### src/rtl/instruction_sequencer.sv
// Program-store sequencer: issues stored 16-bit instructions one at a time to the
// processor, waiting for each completion, with a watchdog that aborts a stalled sequence.
module instruction_sequencer #(
    parameter int DEPTH   = 16,
    parameter int ADDR_W  = 4,
    parameter int TIMEOUT = 63
) (
    input  logic              clk_50MHz,
    input  logic              reset,
    input  logic              wr_en,
    input  logic [ADDR_W-1:0] wr_addr,
    input  logic [15:0]       wr_data,
    input  logic [ADDR_W:0]   prog_len,
    input  logic              start,
    input  logic              done,
    output logic              run,
    output logic [15:0]       DIN,
    output logic              busy,
    output logic              finished,
    output logic              timeout_err,
    output logic [ADDR_W-1:0] pc
);

    typedef enum logic [1:0] {
        IDLE  = 2'd0,
        ISSUE = 2'd1,
        WAIT  = 2'd2,
        FIN   = 2'd3
    } state_t;

    localparam logic [ADDR_W:0] DEPTH_LEN   = (ADDR_W+1)'(DEPTH);
    localparam logic [7:0]      TIMEOUT_CNT = 8'(TIMEOUT);

    state_t              state_reg, state_next;
    logic [ADDR_W-1:0]   pc_reg, pc_next;
    logic [15:0]         din_reg, din_next;
    logic [ADDR_W:0]     len_reg, len_next;
    logic [7:0]          cnt_reg, cnt_next;
    logic                terr_reg, terr_next;
    logic [ADDR_W-1:0]   pc_inc;
    logic [DEPTH-1:0]    word_we;

    logic [15:0] mem [DEPTH];

    // Per-word write enables; writes are locked out for the whole active sequence.
    genvar gi;
    generate
        for (gi = 0; gi < DEPTH; gi++) begin : g_we
            assign word_we[gi] = wr_en && !busy && (wr_addr == ADDR_W'(gi));
        end
    endgenerate

    always_ff @(posedge clk_50MHz) begin
        for (int i = 0; i < DEPTH; i++) begin
            if (word_we[i]) begin
                mem[i] <= wr_data;
            end
        end
    end

    always_ff @(posedge clk_50MHz) begin
        if (reset) begin
            state_reg <= IDLE;
            pc_reg    <= '0;
            din_reg   <= '0;
            len_reg   <= '0;
            cnt_reg   <= '0;
            terr_reg  <= 1'b0;
        end else begin
            state_reg <= state_next;
            pc_reg    <= pc_next;
            din_reg   <= din_next;
            len_reg   <= len_next;
            cnt_reg   <= cnt_next;
            terr_reg  <= terr_next;
        end
    end

    assign pc_inc = pc_reg + ADDR_W'(1);

    always_comb begin
        state_next = state_reg;
        pc_next    = pc_reg;
        din_next   = din_reg;
        len_next   = len_reg;
        cnt_next   = cnt_reg;
        terr_next  = terr_reg;
        run        = 1'b0;
        finished   = 1'b0;
        busy       = (state_reg != IDLE);

        case (state_reg)
            IDLE: begin
                if (start) begin
                    terr_next = 1'b0;
                    if (prog_len != '0) begin
                        len_next   = (prog_len > DEPTH_LEN) ? DEPTH_LEN : prog_len;
                        pc_next    = '0;
                        din_next   = mem[0];
                        state_next = ISSUE;
                    end else begin
                        state_next = FIN;
                    end
                end
            end
            ISSUE: begin
                // A done arriving here predates this issue and is deliberately dropped.
                run        = 1'b1;
                cnt_next   = '0;
                state_next = WAIT;
            end
            WAIT: begin
                if (done) begin
                    if ({1'b0, pc_reg} == len_reg - (ADDR_W+1)'(1)) begin
                        state_next = FIN;
                    end else begin
                        pc_next    = pc_inc;
                        din_next   = mem[pc_inc];
                        state_next = ISSUE;
                    end
                end else if (cnt_reg == TIMEOUT_CNT) begin
                    terr_next  = 1'b1;
                    state_next = IDLE;
                end else begin
                    cnt_next = cnt_reg + 8'd1;
                end
            end
            FIN: begin
                finished   = 1'b1;
                state_next = IDLE;
            end
            default: begin
                state_next = IDLE;
            end
        endcase
    end

    assign DIN         = din_reg;
    assign pc          = pc_reg;
    assign timeout_err = terr_reg;

endmodule

### config.mk
export PLATFORM = asap7
export DESIGN_NAME = instruction_sequencer
export DESIGN_NICKNAME = d
export VERILOG_FILES = /design/src/rtl/instruction_sequencer.sv
export SDC_FILE = /design/constraint.sdc
export NUM_CORES = 1
export LEC_CHECK = 0
export CAP_MARGIN = 25
export CORE_MARGIN = 1
export CORE_UTILIZATION = 57
export CORNER = TC
export CTS_CLUSTER_SIZE = 16
export DETAILED_ROUTE_END_ITERATION = 8
export DONT_BUFFER_PORTS = 1
export GPL_ROUTABILITY_DRIVEN = 0
export PLACE_DENSITY_LB_ADDON = 0.05
export SLEW_MARGIN = 20
export SYNTH_ARGS = -nofsm -noshare
export SYNTH_HDL_FRONTEND = slang
export SYNTH_SLANG_ARGS = --single-unit
export TNS_END_PERCENT = 5
### constraint.sdc
# times in ps, capacitances in fF
create_clock -name clk_50MHz -period 263 [get_ports clk_50MHz]
set_input_delay 26.3 -clock clk_50MHz [delete_from_list [all_inputs] [get_ports clk_50MHz]]
set_output_delay 26.3 -clock clk_50MHz [all_outputs]
set_load 1 [all_outputs]
### asap7_excerpts/config.mk
# From asap7/config.mk (excerpt)
# The design's config.mk overrides what is set with ?=.
export DONT_USE_CELLS          = *x1p*_ASAP7* *xp*_ASAP7*
export DONT_USE_CELLS          += SDF* ICG*
export MIN_ROUTING_LAYER       ?= M2
export MIN_CLK_ROUTING_LAYER   ?= M4
export MAX_ROUTING_LAYER       ?= M7
### asap7_excerpts/tech.lef
# From asap7/lef/asap7_tech_1x_201209.lef (excerpt)
LAYER M1
  TYPE ROUTING ;
  DIRECTION VERTICAL ;
  PITCH 0.036 ;
  WIDTH 0.018 ;
END M1
LAYER M2
  TYPE ROUTING ;
  DIRECTION HORIZONTAL ;
  WIDTH 0.018 ;
  PITCH 0.045 0.036 ;
END M2
LAYER M3
  TYPE ROUTING ;
  DIRECTION VERTICAL ;
  PITCH 0.036 ;
  WIDTH 0.018 ;
END M3
LAYER M4
  TYPE ROUTING ;
  DIRECTION HORIZONTAL ;
  PITCH 0.048 ;
  WIDTH 0.024 ;
END M4
LAYER M5
  TYPE ROUTING ;
  DIRECTION VERTICAL ;
  PITCH 0.048 ;
  WIDTH 0.024 ;
END M5
LAYER M6
  TYPE ROUTING ;
  DIRECTION HORIZONTAL ;
  PITCH 0.064 ;
  WIDTH 0.032 ;
END M6
LAYER M7
  TYPE ROUTING ;
  DIRECTION VERTICAL ;
  PITCH 0.064 ;
  WIDTH 0.032 ;
  TYPE ROUTING ;
  DIRECTION VERTICAL ;
END M7
# From asap7/lef/asap7sc7p5t_28_R_1x_220121a.lef (excerpt)
SITE asap7sc7p5t
  CLASS CORE ;
  SIZE 0.054 BY 0.270 ;
END asap7sc7p5t
### asap7_excerpts/setRC.tcl
# From asap7/setRC.tcl (excerpt)
# Resistance in kohm and capacitance in fF, per um of wire. Final timing uses extracted values instead.
set_layer_rc -layer M2 -resistance 4.62311E-02 -capacitance 1.84542E-01
set_layer_rc -layer M3 -resistance 3.63251E-02 -capacitance 1.53955E-01
set_layer_rc -layer M4 -resistance 2.03083E-02 -capacitance 1.89434E-01
set_layer_rc -layer M5 -resistance 1.93005E-02 -capacitance 1.71593E-01
set_layer_rc -layer M6 -resistance 1.18619E-02 -capacitance 1.76146E-01
set_layer_rc -layer M7 -resistance 1.25311E-02 -capacitance 1.47030E-01
set_wire_rc -signal -resistance 3.23151E-02 -capacitance 1.73323E-01
set_wire_rc -clock -resistance 5.13971E-02 -capacitance 1.44549E-01
### asap7_excerpts/cells.lib
/* An excerpt, not the whole library; the values are those that the flow read. Cells: for some kinds
   of gate, the type with the most total area after synthesis of the first run. It also covers part
   of the worst setup path after synthesis of the first run. Some of that path's arcs have their
   delay table, in full. All files have the units and conditions of the first. Everything else is
   left out. */
/* asap7/lib/NLDM/asap7sc7p5t_AO_RVT_TT_nldm_211120.lib.gz */
library (asap7sc7p5t_AO_RVT_TT_nldm_211120) {
  delay_model : table_lookup;
  capacitive_load_unit (1,ff);
  leakage_power_unit : "1pW";
  time_unit : "1ps";
  voltage_unit : "1V";
  nom_temperature : 25;
  nom_voltage : 0.7;
  operating_conditions (PVT_0P7V_25C) {
    process : 1;
    temperature : 25;
    voltage : 0.7;
  }
  lu_table_template (delay_template_7x7_x1) {
    variable_1 : input_net_transition;
    variable_2 : total_output_net_capacitance;
  }
  cell (AO21x1_ASAP7_75t_R) {
    area : 0.08748;
    leakage_power () {
      value : 121.333;
    }
    pin (Y) {
      direction : output;
      function : "(A1 * A2) + (B)";
      max_capacitance : 46.08;
    }
    pin (A1) {
      direction : input;
      capacitance : 0.556025;
    }
    pin (A2) {
      direction : input;
      capacitance : 0.57002;
    }
    pin (B) {
      direction : input;
      capacitance : 0.570737;
    }
  }
  cell (AOI21x1_ASAP7_75t_R) {
    area : 0.11664;
    pin (Y) {
      direction : output;
      function : "(!A1 * !B) + (!A2 * !B)";
      max_capacitance : 23.04;
      timing () {
        related_pin : "A2";
        timing_sense : negative_unate;
        timing_type : combinational;
        cell_rise (delay_template_7x7_x1) {
          index_1 ("5, 10, 20, 40, 80, 160, 320");
          index_2 ("0.36, 0.72, 1.44, 2.88, 5.76, 11.52, 23.04");
          values ( \
            "8.81627, 10.2534, 13.0825, 18.6841, 29.846, 52.1161, 96.6249", \
            "10.205, 11.6247, 14.4887, 20.0967, 31.2791, 53.5571, 98.0454", \
            "12.4691, 14.1163, 17.1697, 22.8172, 33.9947, 56.2696, 100.784", \
            "15.6743, 17.6764, 21.3561, 27.8388, 39.3208, 61.6117, 106.311", \
            "20.0445, 22.7222, 27.3163, 35.4464, 48.9634, 72.4076, 117.14", \
            "26.1347, 29.6034, 35.6474, 46.218, 63.007, 91.2883, 138.723", \
            "35.3782, 39.8761, 47.9934, 61.3944, 83.2175, 118.549, 175.997" \
          );
        }
      }
    }
    pin (A1) {
      direction : input;
      capacitance : 1.11252;
    }
    pin (A2) {
      direction : input;
      capacitance : 0.963289;
    }
    pin (B) {
      direction : input;
      capacitance : 1.13437;
    }
  }
}
/* asap7/lib/NLDM/asap7sc7p5t_OA_RVT_TT_nldm_211120.lib.gz */
library (asap7sc7p5t_OA_RVT_TT_nldm_211120) {
  cell (OA21x2_ASAP7_75t_R) {
    area : 0.10206;
    leakage_power () {
      value : 177.822;
    }
    pin (Y) {
      direction : output;
      function : "(A1 * B) + (A2 * B)";
      max_capacitance : 92.16;
    }
    pin (A1) {
      direction : input;
      capacitance : 0.554684;
    }
    pin (A2) {
      direction : input;
      capacitance : 0.584891;
    }
    pin (B) {
      direction : input;
      capacitance : 0.572654;
    }
  }
}
/* asap7/lib/NLDM/asap7sc7p5t_SEQ_RVT_TT_nldm_220123.lib */
library (asap7sc7p5t_SEQ_RVT_TT_nldm_220123) {
  lu_table_template (delay_template_7x7) {
    variable_1 : input_net_transition;
    variable_2 : total_output_net_capacitance;
  }
  cell (DFFHQNx1_ASAP7_75t_R) {
    area : 0.2916;
    leakage_power () {
      value : 229.737;
    }
    pin (QN) {
      direction : output;
      function : "IQN";
      max_capacitance : 46.08;
      timing () {
        related_pin : "CLK";
        timing_sense : non_unate;
        timing_type : rising_edge;
        cell_fall (delay_template_7x7) {
          index_1 ("5, 10, 20, 40, 80, 160, 320");
          index_2 ("0.72, 1.44, 2.88, 5.76, 11.52, 23.04, 46.08");
          values ( \
            "45.3965, 50.6291, 58.9449, 71.3712, 92.0028, 130.155, 205.035", \
            "47.1353, 52.3665, 60.6831, 73.1098, 93.7363, 131.906, 206.78", \
            "50.4067, 55.6394, 63.9543, 76.3841, 97.0178, 135.181, 210.049", \
            "56.0443, 61.2689, 69.5821, 82.014, 102.663, 140.816, 215.688", \
            "63.7522, 69.0054, 77.3232, 89.7627, 110.403, 148.556, 223.446", \
            "74.2208, 79.4393, 87.7537, 100.194, 120.85, 159.017, 233.905", \
            "88.24, 93.4425, 101.744, 114.199, 134.848, 173.039, 247.907" \
          );
        }
      }
    }
    pin (CLK) {
      direction : input;
      capacitance : 0.474736;
    }
    pin (D) {
      direction : input;
      capacitance : 0.558822;
    }
    ff (IQN,IQNN) {
      clocked_on : "CLK";
      next_state : "!D";
    }
  }
}
* After elaboration in Yosys (flattened, before gate mapping)
Memory sizes are Yosys's and may differ from the RTL's. Index checks and enable logic that the tools add are counted. W data, S select, Z words.
Operators by class: add/sub/neg operators 3, magnitude comparators 1, equality and inequality tests 28, multiplexer cells 103, reduce and logical (&&, ||, !) cells 44
Operators by type and width (count):
- $mux W16 | 19
- $reduce_or A16 Y1 | 15
- $mux W4 | 19
- $mux W1 | 52
- $eq A4 B4 Y1 const B | 8
- $pmux W16 S2 | 1
- $logic_and A1 B1 Y1 | 17
- $eq A4 B3 Y1 const B | 4
- $mux W8 | 2
- $pmux W8 S2 | 1
- $ne A2 B2 Y1 const B | 7
- $mux W2 | 5
- $add A8 B1 Y8 const B | 1
- $eq A4 B2 Y1 const B | 2
- $eq A8 B6 Y1 const B | 1
- $pmux W2 S4 | 1
- $pmux W4 S2 | 1
- $reduce_and A3 Y1 | 2
- $reduce_bool A2 Y1 | 3
- $eq A4 B5 Y1 | 1
- $gt A5 B5 Y1 const B | 1
- $mux W5 | 1
- $reduce_and A5 Y1 | 1
- $reduce_bool A5 Y1 | 1
- 12 further kinds | 13
Word-level totals: register bits 36, bits in writable memories 256, input port bits 30, output and inout bits 24, logic and storage cells 186, memories kept 1
Memory list:
- mem | words 16, bits a word 16, rd ports 2, clocked after memory_dff 0, write ports 1, RTL line 43 | logic [15:0] mem [DEPTH];

* Depth between registers and ports, before layout
Gate-level depths: netlist of the first run.
word-level depth 22, mapped depth 9, mapped depth without buffers 6

* Worst setup path after synthesis of the first run
Ideal clock, no wire load.
path type register to register, from reg pc_reg[2] (netlist: pc[2]), to reg din_reg[10] (netlist: DIN[10]), setup time 20.4 ps, arrival time 276.6 ps, required time 242.6 ps, setup slack -34.0 ps, cell stages (with the launch flop) 10, buffers on the path 3, clock period less this slack 297.0 ps, cell sequence DFFHQNx1 BUFx6f XNOR2x1 AND5x1 OR3x1 AO21x1 BUFx6f AOI21x1 BUFx6f AO32x1
On the way: word-level cells in the longest chain between the ends 5, elaborated cells between the ends (all ways) 8, classes of those cells add/sub (1); eq/ne (2); mux (3); reduce/logical (1); memory (1)
RTL lines:
- start: declaration | RTL line 35 | logic [ADDR_W-1:0] pc_reg, pc_next;
- start signal: assignment | RTL line 71 | pc_reg <= pc_next;
- $add A4 B1 Y4 | RTL line 79 | assign pc_inc = pc_reg + ADDR_W'(1);
- $mem_v2 Z16 W16
- $mux W16 | RTL line 114 | if ({1'b0, pc_reg} == len_reg - (ADDR_W+1)'(1)) begin
- $mux W16 | RTL line 113 | if (done) begin
- $pmux W16 S2 | RTL line 92 | case (state_reg)
- end signal: assignment | RTL line 72 | din_reg <= din_next;
- end: declaration | RTL line 36 | logic [15:0] din_reg, din_next;
Parallel ways exist; a longest one is shown, timed or not. The select of a mux whose other input is x is not followed. A chain may end at the register's enable or synchronous reset.

* Worst setup path after layout of the first run
from reg pc_reg[1] (netlist: pc[1]), to reg din_reg[15] (netlist: DIN[15])
Same word-level chain as after synthesis.

* Cells and area after synthesis of the first run, for the excerpt's cell types
Cells by type:
- DFFHQNx1 | count 292, area 85.147 µm²
- OA21x2 | count 177, area 18.065 µm²
- AO21x1 | count 170, area 14.872 µm²
- AOI21x1 | count 4, area 0.467 µm²
- types not in the excerpt (31) | count 786, area 74.548 µm²
- total | count 1429, area 193.098 µm²

* Slew, load and delay along the worst setup path after synthesis of the first run
Ideal clock, no wire load.
Launch: path type register to register, clock arrival at the launching flip-flop 0.0 ps
Arcs:
- DFFHQNx1 | pins CLK to QN, edge in and out rise to fall, input slew 0.0 ps, fanout 1, load capacitance 1.20 fF, cell delay 47.2 ps, arrival at the output 47.2 ps
- BUFx6f | pins A to Y, edge in and out fall to fall, input slew 22.9 ps, fanout 8, load capacitance 6.49 fF, cell delay 24.8 ps, arrival at the output 72.0 ps
- XNOR2x1 | pins B to Y, edge in and out fall to fall, input slew 12.3 ps, fanout 3, load capacitance 2.31 fF, cell delay 25.1 ps, arrival at the output 97.1 ps
- AND5x1 | pins E to Y, edge in and out fall to fall, input slew 23.0 ps, fanout 1, load capacitance 0.55 fF, cell delay 29.1 ps, arrival at the output 126.2 ps
- OR3x1 | pins C to Y, edge in and out fall to fall, input slew 8.3 ps, fanout 3, load capacitance 2.04 fF, cell delay 34.7 ps, arrival at the output 160.9 ps
- AO21x1 | pins A1 to Y, edge in and out fall to fall, input slew 20.7 ps, fanout 1, load capacitance 1.20 fF, cell delay 26.6 ps, arrival at the output 187.6 ps
- BUFx6f | pins A to Y, edge in and out fall to fall, input slew 13.1 ps, fanout 9, load capacitance 6.63 fF, cell delay 21.6 ps, arrival at the output 209.2 ps
- AOI21x1 | pins A2 to Y, edge in and out fall to rise, input slew 12.3 ps, fanout 4, load capacitance 2.66 fF, cell delay 19.9 ps, arrival at the output 229.0 ps
- BUFx6f | pins A to Y, edge in and out rise to rise, input slew 30.2 ps, fanout 10, load capacitance 4.99 fF, cell delay 24.0 ps, arrival at the output 253.1 ps
- AO32x1 | pins A1 to Y, edge in and out rise to rise, input slew 12.2 ps, fanout 1, load capacitance 0.56 fF, cell delay 23.5 ps, arrival at the output 276.6 ps
End of the path: arrival time 276.6 ps, required time 242.6 ps, setup slack -34.0 ps

==> results.toml, run 1 <==
[outcome]
status = "complete, but fails checks"
violations = "hold timing, setup timing"

[yosys]
ys_top_cells_by_count = "292 x DFFHQNx1, 177 x OA21x2, 170 x AO21x1"
postSynth.asyncResetShare_pct = 0
syn_avg_cell_area_um2 = 0.135
yosysMostFrequentCell = "DFFHQNx1"
synth_ff_type = "DFFHQNx1"
synth_top_area_share_pct = 44.1
ys_seq_area_share_pct = 44.1
synth_cell_type_count = 35
ys_top_cells_by_area = "DFFHQNx1 44%, OA21x2 9.4%, AO21x1 7.7%, NAND2x1 7.5%, NOR2x1 6.8%"
ys_warn_count = 1
yosysTopAreaCell = "DFFHQNx1"
ys_seq_elements = 292
postSynthCellCount = 1429
syn_nets = 1459
netlist_area_um2 = 193

[routing]
m3_length_um = 2150
vias_per_cell = 7.99
drt-initial-drc-count = 306
post_drt_wl_per_cell_um = 2.59
routed.top_layer = "M5"
dr.pass1.iters = 4
drc = 0
antenna_left = 0
num_vias = 14200
routedLengthm2_um = 1840
dr_wl_m4_um = 523
routed_wirelength_um = 4620

[grt]
grt_pass1_vias = 12600
gr-total-overflow = 0
grt_pass1_wl_um = 6950
track_usage_pct = 13.4
grt_max_degree = 33

[clock_tree]
numCtsBuffers = 37
cts_tree = "built"
clkTransAtPathRegs_ps = 15
clock_path_buffers = 3
cts-root-buf = "BUFx4"
clock_latency_ps = 98
clock_sinks = 292
ctsHtreeMaxLevel = 2

[sta]
setup_violations = 122
max_slew_margin_pct = 72.1
period_needed_ps = 310
drv_slew = 0
layout_setup_ws_ps = -46.7
hold_viol_final = 19
fin_crit_sh_pct = 118
timing.hold.ws_ps = -73.5
final.setup_skew_ps = 7.46
worst_pin_slew_ps = 89.4
max_freq_mhz = 3230
rsz0062_at_grt = "true"

[worst_setup_path]
worstPathRequired_ps = 354
crit_chain = "BUFx6f, BUFx6f, NAND2x1, OA211x2, OR4x1, AND3x1, OR3x1, AO32x1"
max_stage_delay_ps = 74
slowest_stage = "DFFHQNx2"
path_max_fanout = 12
endpoint_kind = "register"
critPathKind = "register to register"
crit_buf_inv = 2
path_common_cell = "BUFx6f"
worst_path_dominant_cell_family = "simple AND/OR/NAND/NOR gates"
critPathLaunchType = "register"
worstPathArrival_ps = 401

[hold_path]
worstHoldPathType = "input pin to register"

[die]
die-area_um2 = 416
die_x_um = 20.4
core_um2 = 332
ios = 54
initial_core_util_pct = 58.1
num_rows = 67
dieHeight_um = 20.4

[cells_and_area]
largest_register_ff_count = 256
final_cells = 1784
area_growth_pct = 15.9
fin_util_pct = 67.4
final_nets = 1655
diodes = 0
fillers = 1689
drive_gt1_share_pct = 40.5

[placement]
hpwl_um = 3020
numPortBuffers = 0
dp_slack_ps = -47.8
dp.cells = 1580

[pwr]
irDropWorstVdd_v = 0.00452
p_leak_nw = 220
powerDensity_mw_per_mm2 = 18600

[flow_run]
max_cap_violations = 0
==> worst reg2reg max path: stages (launching register included) <==
cell	delay, ps
DFFHQNx2	74
BUFx6f	31
BUFx6f	28
NAND2x1	11
OA211x2	36
OR4x1	44
AND3x1	22
OR3x1	30
AO32x1	30
==> routing by layer <==
| metal | global-route usage, % | vias to the layer above |
|---|---|---|
| M7 | 0 | - |
| M6 | 0 | 0 |
| M5 | 2.35 | 0 |
| M4 | 3.09 | 102 |
| M3 | 26.0 | 915 |
| M2 | 33.8 | 7841 |
| M1 | - | 5389 |
==> cells by family after synthesis <==
| family | Yosys count | synth area share, % |
|---|---|---|
| compound gates | 506 | 28.2 |
| xor+xnor | 6 | 0.506 |
| buf+inv | 171 | 6.05 |
| flops | 292 | 44.1 |
| simple gates | 454 | 21.1 |
==> repair_timing <==
| action | 4_1_cts | 5_1_grt |
|---|---|---|
| setup buffers | 2 | 1 |
| setup endpoints to repair | 166 | 224 |
| hold buffers | 131 | 3 |
| cloned | 3 | 0 |
| endpoints found under the hold margin | 287 | 29 |
| gates resized for setup | 21 | 15 |
| pin swaps | 9 | 1 |
==> layout by cell type, fill, tap and decap left out, drive strengths merged, types with 2 or more instances in the layout <==
master | synthesis | final
XNOR2 | 5 | 6
OA22 | 33 | 33
BUF | 127 | 345
AND4 | 16 | 16
INV | 44 | 46
AO32 | 44 | 44
NAND2 | 166 | 166
NOR2 | 151 | 151
OA211 | 29 | 29
NOR3 | 3 | 3
DFFHQN | 292 | 292
OR3 | 30 | 30
AO21 | 170 | 170
AO22 | 3 | 3
AOI21 | 4 | 4
OA222 | 19 | 19
OR4 | 9 | 9
OR2 | 21 | 21
OA21 | 177 | 177
OAI22 | 2 | 2
AND3 | 32 | 32
AOI221 | 5 | 5
NAND3 | 4 | 4
OAI21 | 13 | 13
AOI211 | 6 | 6
AND2 | 20 | 20
==> through the flow <==
stage | TNS [ps] | area (µm²) | power [mW]
after detailed placement | -1311 | 203 | 3.05
after global placement | -1158 | 203 | 3.04
after CTS | -1128 | 223 | 4.14
final | -1719 | 224 | 4.15
after global routing | -2191 | 224 | 4.26
after floorplan | -2519 | 193 | 2.95
==> report_power, final <==
group | switching, mW | leakage [nW] | internal, mW
clock | 0.472 | 11.2 | 0.591
sequential | 0.261 | 66.4 | 1.91
combinational | 0.337 | 142 | 0.579
total | 1.07 | 220 | 3.08
==> path summary, 6_finish.rpt <==
check | from | to | slack, ps | cells after the start
worst max-delay path | pc[1] | DIN[15] | -47 | 8
worst min-delay path | reset | cnt_reg[5] | -73 | 1
worst min register to register | cnt_reg[5] | cnt_reg[5] | 58 | 1
worst max register to register | pc[1] | DIN[15] | -47 | 8
==> final cells by class <==
type,count,area (µm²),share of cell area [%]
multi-input cells,967,97.2,43.4
flip-flops and latches,292,85.2,38.1
repair buffers,283,26.6,11.9
clock buffers,62,8.57,3.83
well taps,134,3.91,1.75
inverters,44,2.08,0.932
clock inverters,2,0.146,0.0652
(Power assumes the default switching activity.)
==> inputs of run 2 (changes only) <==
--- a/config.mk
+++ b/config.mk
@@ -6,10 +6,11 @@
 export NUM_CORES = 1
 export LEC_CHECK = 0
 export CAP_MARGIN = 25
+export CELL_PAD_IN_SITES_DETAIL_PLACEMENT = 0
+export CELL_PAD_IN_SITES_GLOBAL_PLACEMENT = 2
 export CORE_MARGIN = 1
-export CORE_UTILIZATION = 57
+export CORE_UTILIZATION = 39
 export CORNER = TC
-export CTS_CLUSTER_SIZE = 16
 export DETAILED_ROUTE_END_ITERATION = 8
 export DONT_BUFFER_PORTS = 1
 export GPL_ROUTABILITY_DRIVEN = 0
==> run 2 against run 1 <==
Against the previous run:
- the run ends with setup timing unresolved
- design area down 0.37%
- global-route usage down 3.4 points
- cell count down 2.5%
- worst setup slack worse by 6.2 ps
- maximum frequency down 2.0%
- clock skew up 2.3 ps
- combinational power down 1%
==> results.toml, run 2 (synthesis results as in run 1) <==
[outcome]
status = "complete, but fails checks"
violations = "setup timing"

[routing]
routed_wirelength_um = 4950
antenna_left = 0
drc = 0
drt-initial-drc-count = 234
dr.pass1.iters = 3
num_vias = 13500
post_drt_wl_per_cell_um = 2.85
vias_per_cell = 7.79

[clock_tree]
cts-root-buf = "BUFx8"
clock_path_buffers = 3
clkTransAtPathRegs_ps = 21
numCtsBuffers = 18
clock_sinks = 292
ctsHtreeMaxLevel = 1
cts_tree = "built"
clock_latency_ps = 91

[pwr]
powerDensity_mw_per_mm2 = 18700
p_leak_nw = 224
power_mw = 4.18
irDropWorstVdd_v = 0.00736

[hold_path]
worstHoldPathType = "input pin to register"
holdCritStartpoint = "wr_data[4]"

[cells_and_area]
area_growth_pct = 15.4
layout_common_cells = "289 x DFFHQNx1, 177 x OA21x2, 169 x AO21x1"
drive_gt1_share_pct = 38.0
mostFrequentLayoutCell = "DFFHQNx1"
fillers = 2408
largest_register_ff_count = 256
final_nets = 1594
register_area_um2 = 85.2
diodes = 0
multi_input_area_um2 = 97.3

[worst_setup_path]
worstPathRequired_ps = 330
reg2reg_slack_ps = -53
endpoint_kind = "register"
worstPathArrival_ps = 383
path_max_fanout = 6
critPathLaunchType = "register"
r2r_end = "DIN[8]"
endpoint = "DIN[8]"
critPathKind = "register to register"
max_stage_delay_ps = 67
slowest_stage = "DFFHQNx2"
r2r_cells = 8
crit_chain = "BUFx6f, BUFx6f, BUFx12f, AO21x1, OA211x2, OA222x2, OR4x1, AOI221x1"
path_common_cell = "BUFx6f"
r2r_start = "pc[0]"
crit_start = "pc[0]"

[grt]
grt_pass1_wl_um = 7240
grt_pass1_vias = 11900
grt_max_degree = 33
gr-total-overflow = 0
track_usage_pct = 9.95

[die]
dieHeight_um = 24.3
ios = 54
num_rows = 82
die_x_um = 24.3
initial_core_util_pct = 39.3
die-area_um2 = 588
core_um2 = 491

[sta]
setup_violations = 120
drv_slew = 0
hold_viol_final = 0
max_slew_margin_pct = 53.7
fin_setup_tns_ps = -1781
fin_crit_sh_pct = 120
rsz0062_at_grt = "true"
timing.hold.ws_ps = 1.68
max_freq_mhz = 3170
period_needed_ps = 316
layout_setup_ws_ps = -52.9
worst_pin_slew_ps = 148
final.setup_skew_ps = 9.80

[placement]
hpwl_um = 3470
numPortBuffers = 0
dp_slack_ps = -55.3

[flow_run]
max_cap_violations = 0
## run 2: worst min-delay path by stage
stage                         endpoint  cells after the start
final                       mem[14][4]                      3
after global routing        mem[12][4]                      3
after CTS                   len_reg[2]                      5
after detailed placement   timeout_err                      1
after global placement     timeout_err                      1
after floorplan           state_reg[1]                      2
## run 2: metrics by stage
step                area (µm²)  cells  utilization, %
finish                     223   1740            45.4
global route               223   1740            45.4
CTS                        220   1733            44.8
detailed placement         204   1611            41.6
global placement           204   1611            41.6
floorplan                  193   1429               -
## run 2: worst max-delay path, delay by kind of cell, from the launching register on
kind                   cells  cell delay, ps
AO/OA/AOI/OAI              4             106
flip-flops                 1              67
buffers and inverters      3              63
AND/OR/NAND/NOR            1              51
## run 2: final cells by class
| type | count | area share [%] |
|---|---|---|
| multi-input combinational | 966 | 43.7 |
| timing repair buffer | 242 | 11.5 |
| sequential | 292 | 38.2 |
| inverter | 44 | 0.916 |
| tap | 164 | 2.15 |
| clock buffer | 27 | 3.34 |
| clock inverter | 5 | 0.177 |
## run 2: what timing repair did
action	CTS	global route
pin swaps	8	10
gates cloned	1	0
endpoints found under the setup margin	276	291
endpoints found under the hold margin	288	16
hold buffers	78	1
setup buffers	11	6
resized for setup	24	46
## run 2: routing by layer
metal | global-route usage [%] | vias to the layer above | routed length, µm
M4 | 1.81 | 44 | 305
M6 | 0 | 0 | 0
M5 | 1.15 | 0 | 58
M3 | 18.4 | 556 | 2180
M1 | - | 5254 | -
M2 | 27.2 | 7692 | 2410
M7 | 0 | - | 0
## run 2: where the power goes
| group | internal [mW] | total (mW) | switching, mW |
|---|---|---|---|
| logic | 0.570 | 0.906 | 0.336 |
| clock network | 0.605 | 1.10 | 0.492 |
| registers | 1.91 | 2.17 | 0.263 |
| total | 3.08 | 4.18 | 1.09 |
==> inputs of run 3 (changes only) <==
--- a/config.mk
+++ b/config.mk
@@ -6,16 +6,15 @@
 export NUM_CORES = 1
 export LEC_CHECK = 0
 export CAP_MARGIN = 25
-export CELL_PAD_IN_SITES_DETAIL_PLACEMENT = 0
-export CELL_PAD_IN_SITES_GLOBAL_PLACEMENT = 2
 export CORE_MARGIN = 1
-export CORE_UTILIZATION = 39
+export CORE_UTILIZATION = 57
 export CORNER = TC
 export DETAILED_ROUTE_END_ITERATION = 8
 export DONT_BUFFER_PORTS = 1
 export GPL_ROUTABILITY_DRIVEN = 0
+export HOLD_SLACK_MARGIN = 8.0
 export PLACE_DENSITY_LB_ADDON = 0.05
-export SLEW_MARGIN = 20
+export SLEW_MARGIN = 25
 export SYNTH_ARGS = -nofsm -noshare
 export SYNTH_HDL_FRONTEND = slang
 export SYNTH_SLANG_ARGS = --single-unit
==> run 3 against run 2 <==
Against the previous run:
- the flow finishes with violations (hold timing, setup timing)
- sequential cell count unchanged
- total power rose by 0.10%
- register-to-register slack improved by 6 ps
- clock skew fell by 2.8 ps
- combinational power increased by 1%
- highest routed layer unchanged
==> results.toml, run 3 (synthesis results as in run 1) <==
[outcome]
status = "complete, but fails checks"
violations = "hold timing, setup timing"

[routing]
m3_length_um = 2140
post_drt_wl_per_cell_um = 2.56
drt-initial-drc-count = 351
antenna_left = 0
dr.pass1.iters = 4
drc = 0
num_vias = 14100
routedLengthm2_um = 1830
dr_wl_m4_um = 476
vias_per_cell = 7.94
routed_wirelength_um = 4560

[cells_and_area]
layout_common_cells = "290 x DFFHQNx1, 177 x OA21x2, 169 x AO21x1"
diodes = 0
final_nets = 1651
mostFrequentLayoutCell = "DFFHQNx1"
largest_register_ff_count = 256
area_growth_pct = 15.9
final_area_um2 = 224
fin_util_pct = 67.4
drive_gt1_share_pct = 40.4

[die]
die-area_um2 = 416
ios = 54
num_rows = 67
initial_core_util_pct = 58.1
dieHeight_um = 20.4
die_x_um = 20.4
core_um2 = 332

[worst_setup_path]
path_common_cell = "BUFx6f"
crit_chain = "BUFx6f, NAND2x1, BUFx6f, OA211x2, OA222x2, AO21x1, OAI21x1, AO32x1"
path_max_fanout = 21
max_stage_delay_ps = 74
endpoint_kind = "register"
slowest_stage = "DFFHQNx2"
worstPathArrival_ps = 390
worstPathRequired_ps = 343
critPathLaunchType = "register"
worst_path_dominant_cell_family = "compound AO/OA/AOI/OAI gates"
crit_buf_inv = 2
critPathKind = "register to register"

[clock_tree]
clock_latency_ps = 96
cts_tree = "built"
clkTransAtPathRegs_ps = 15
numCtsBuffers = 37
cts-root-buf = "BUFx4"
clock_path_buffers = 3
clock_sinks = 292
holdBufCountCts = 130
ctsHtreeMaxLevel = 2

[sta]
setup_violations = 118
timing.hold.ws_ps = -74.7
max_freq_mhz = 3230
final.setup_skew_ps = 7.04
rsz0062_at_grt = "true"
period_needed_ps = 310
fin_crit_sh_pct = 118
drv_slew = 0
worst_pin_slew_ps = 92.4
max_slew_margin_pct = 71.1
hold_viol_final = 19
layout_setup_ws_ps = -47.1

[pwr]
p_int_mw = 3.11
irDropWorstVdd_v = 0.00458
power_mw = 4.18
power_frac_seq_pct = 52.0
p_sw_mw = 1.07
p_leak_nw = 220
p_comb_share_pct = 21.9
p_clk_share_pct = 26.1
netSwitchingFraction_pct = 25.7
powerDensity_mw_per_mm2 = 18700

[placement]
dp_slack_ps = -47.8
hpwl_um = 3020
numPortBuffers = 0
place_area_um2 = 203

[hold_path]
worstHoldPathType = "input pin to register"

[grt]
grt_pass1_vias = 12500
grt_max_degree = 33
track_usage_pct = 13.2
gr-total-overflow = 0
grt_pass1_wl_um = 6900

[flow_run]
max_cap_violations = 0
[run 3: cell types whose count changed in the layout (fill, tap and decap cells not counted), sizes merged]
cell / change
INV: -3
BUF: +72
XNOR2: +1
[run 3: worst reg2reg max path, delay by kind of cell, from the launching register on]
kind | cells | stage delay, ps
buffers and inverters | 2 | 58
DFF | 1 | 74
and+or+nand+nor | 1 | 17
AOI/OAI and AO/OA | 5 | 145
[run 3: stage by stage]
step | TNS [ps] | cells
after floorplan | -2519 | 1429
after global placement | -1158 | 1580
after detailed placement | -1311 | 1580
after CTS | -1110 | 1778
after global routing | -2356 | 1780
final | -1710 | 1780
[run 3: final timing paths]
kind / from / end / slack [ps] / depth (start not counted)
worst max-delay path: pc[1] / DIN[13] / -47 / 8
worst min-delay path: reset / cnt_reg[5] / -75 / 1
worst max register to register: pc[1] / DIN[13] / -47 / 8
worst min register to register: cnt_reg[5] / cnt_reg[5] / 58 / 1
[run 3: area by class of cell]
cell class	count	area, µm²
clock inverter	2	0.175
fill	1699	108
timing repair buffer	279	26.4
tap	134	3.91
multi-input combinational	967	97.2
inverter	44	2.10
clock buffer	62	8.88
sequential	292	85.2
[run 3: per-layer routing]
metal / global-route usage (%) / share of wire, %
M7: 0 / 0
M6: 0 / 0
M5: 2.37 / 2.4
M4: 2.44 / 10
M3: 25.9 / 47
M2: 33.6 / 40
[run 3: what timing repair did]
action / CTS / global route
endpoints found under the setup margin: 151 / 225
hold endpoints to repair: 289 / 19
cloned: 2 / 1
setup buffers: 2 / 1
resized for setup: 23 / 15
pin swaps: 9 / 2
[run 3: power groups by stage]
stage	Sequential, mW	Clock [mW]	Combinational (mW)
6_report	2.17	1.09	0.915
5_1_grt	2.19	1.14	0.955
4_1_cts	2.17	1.10	0.907
3_5_place_dp	2.21	0	0.837
3_3_place_gp	2.21	0	0.827
2_1_floorplan	2.17	0	0.783
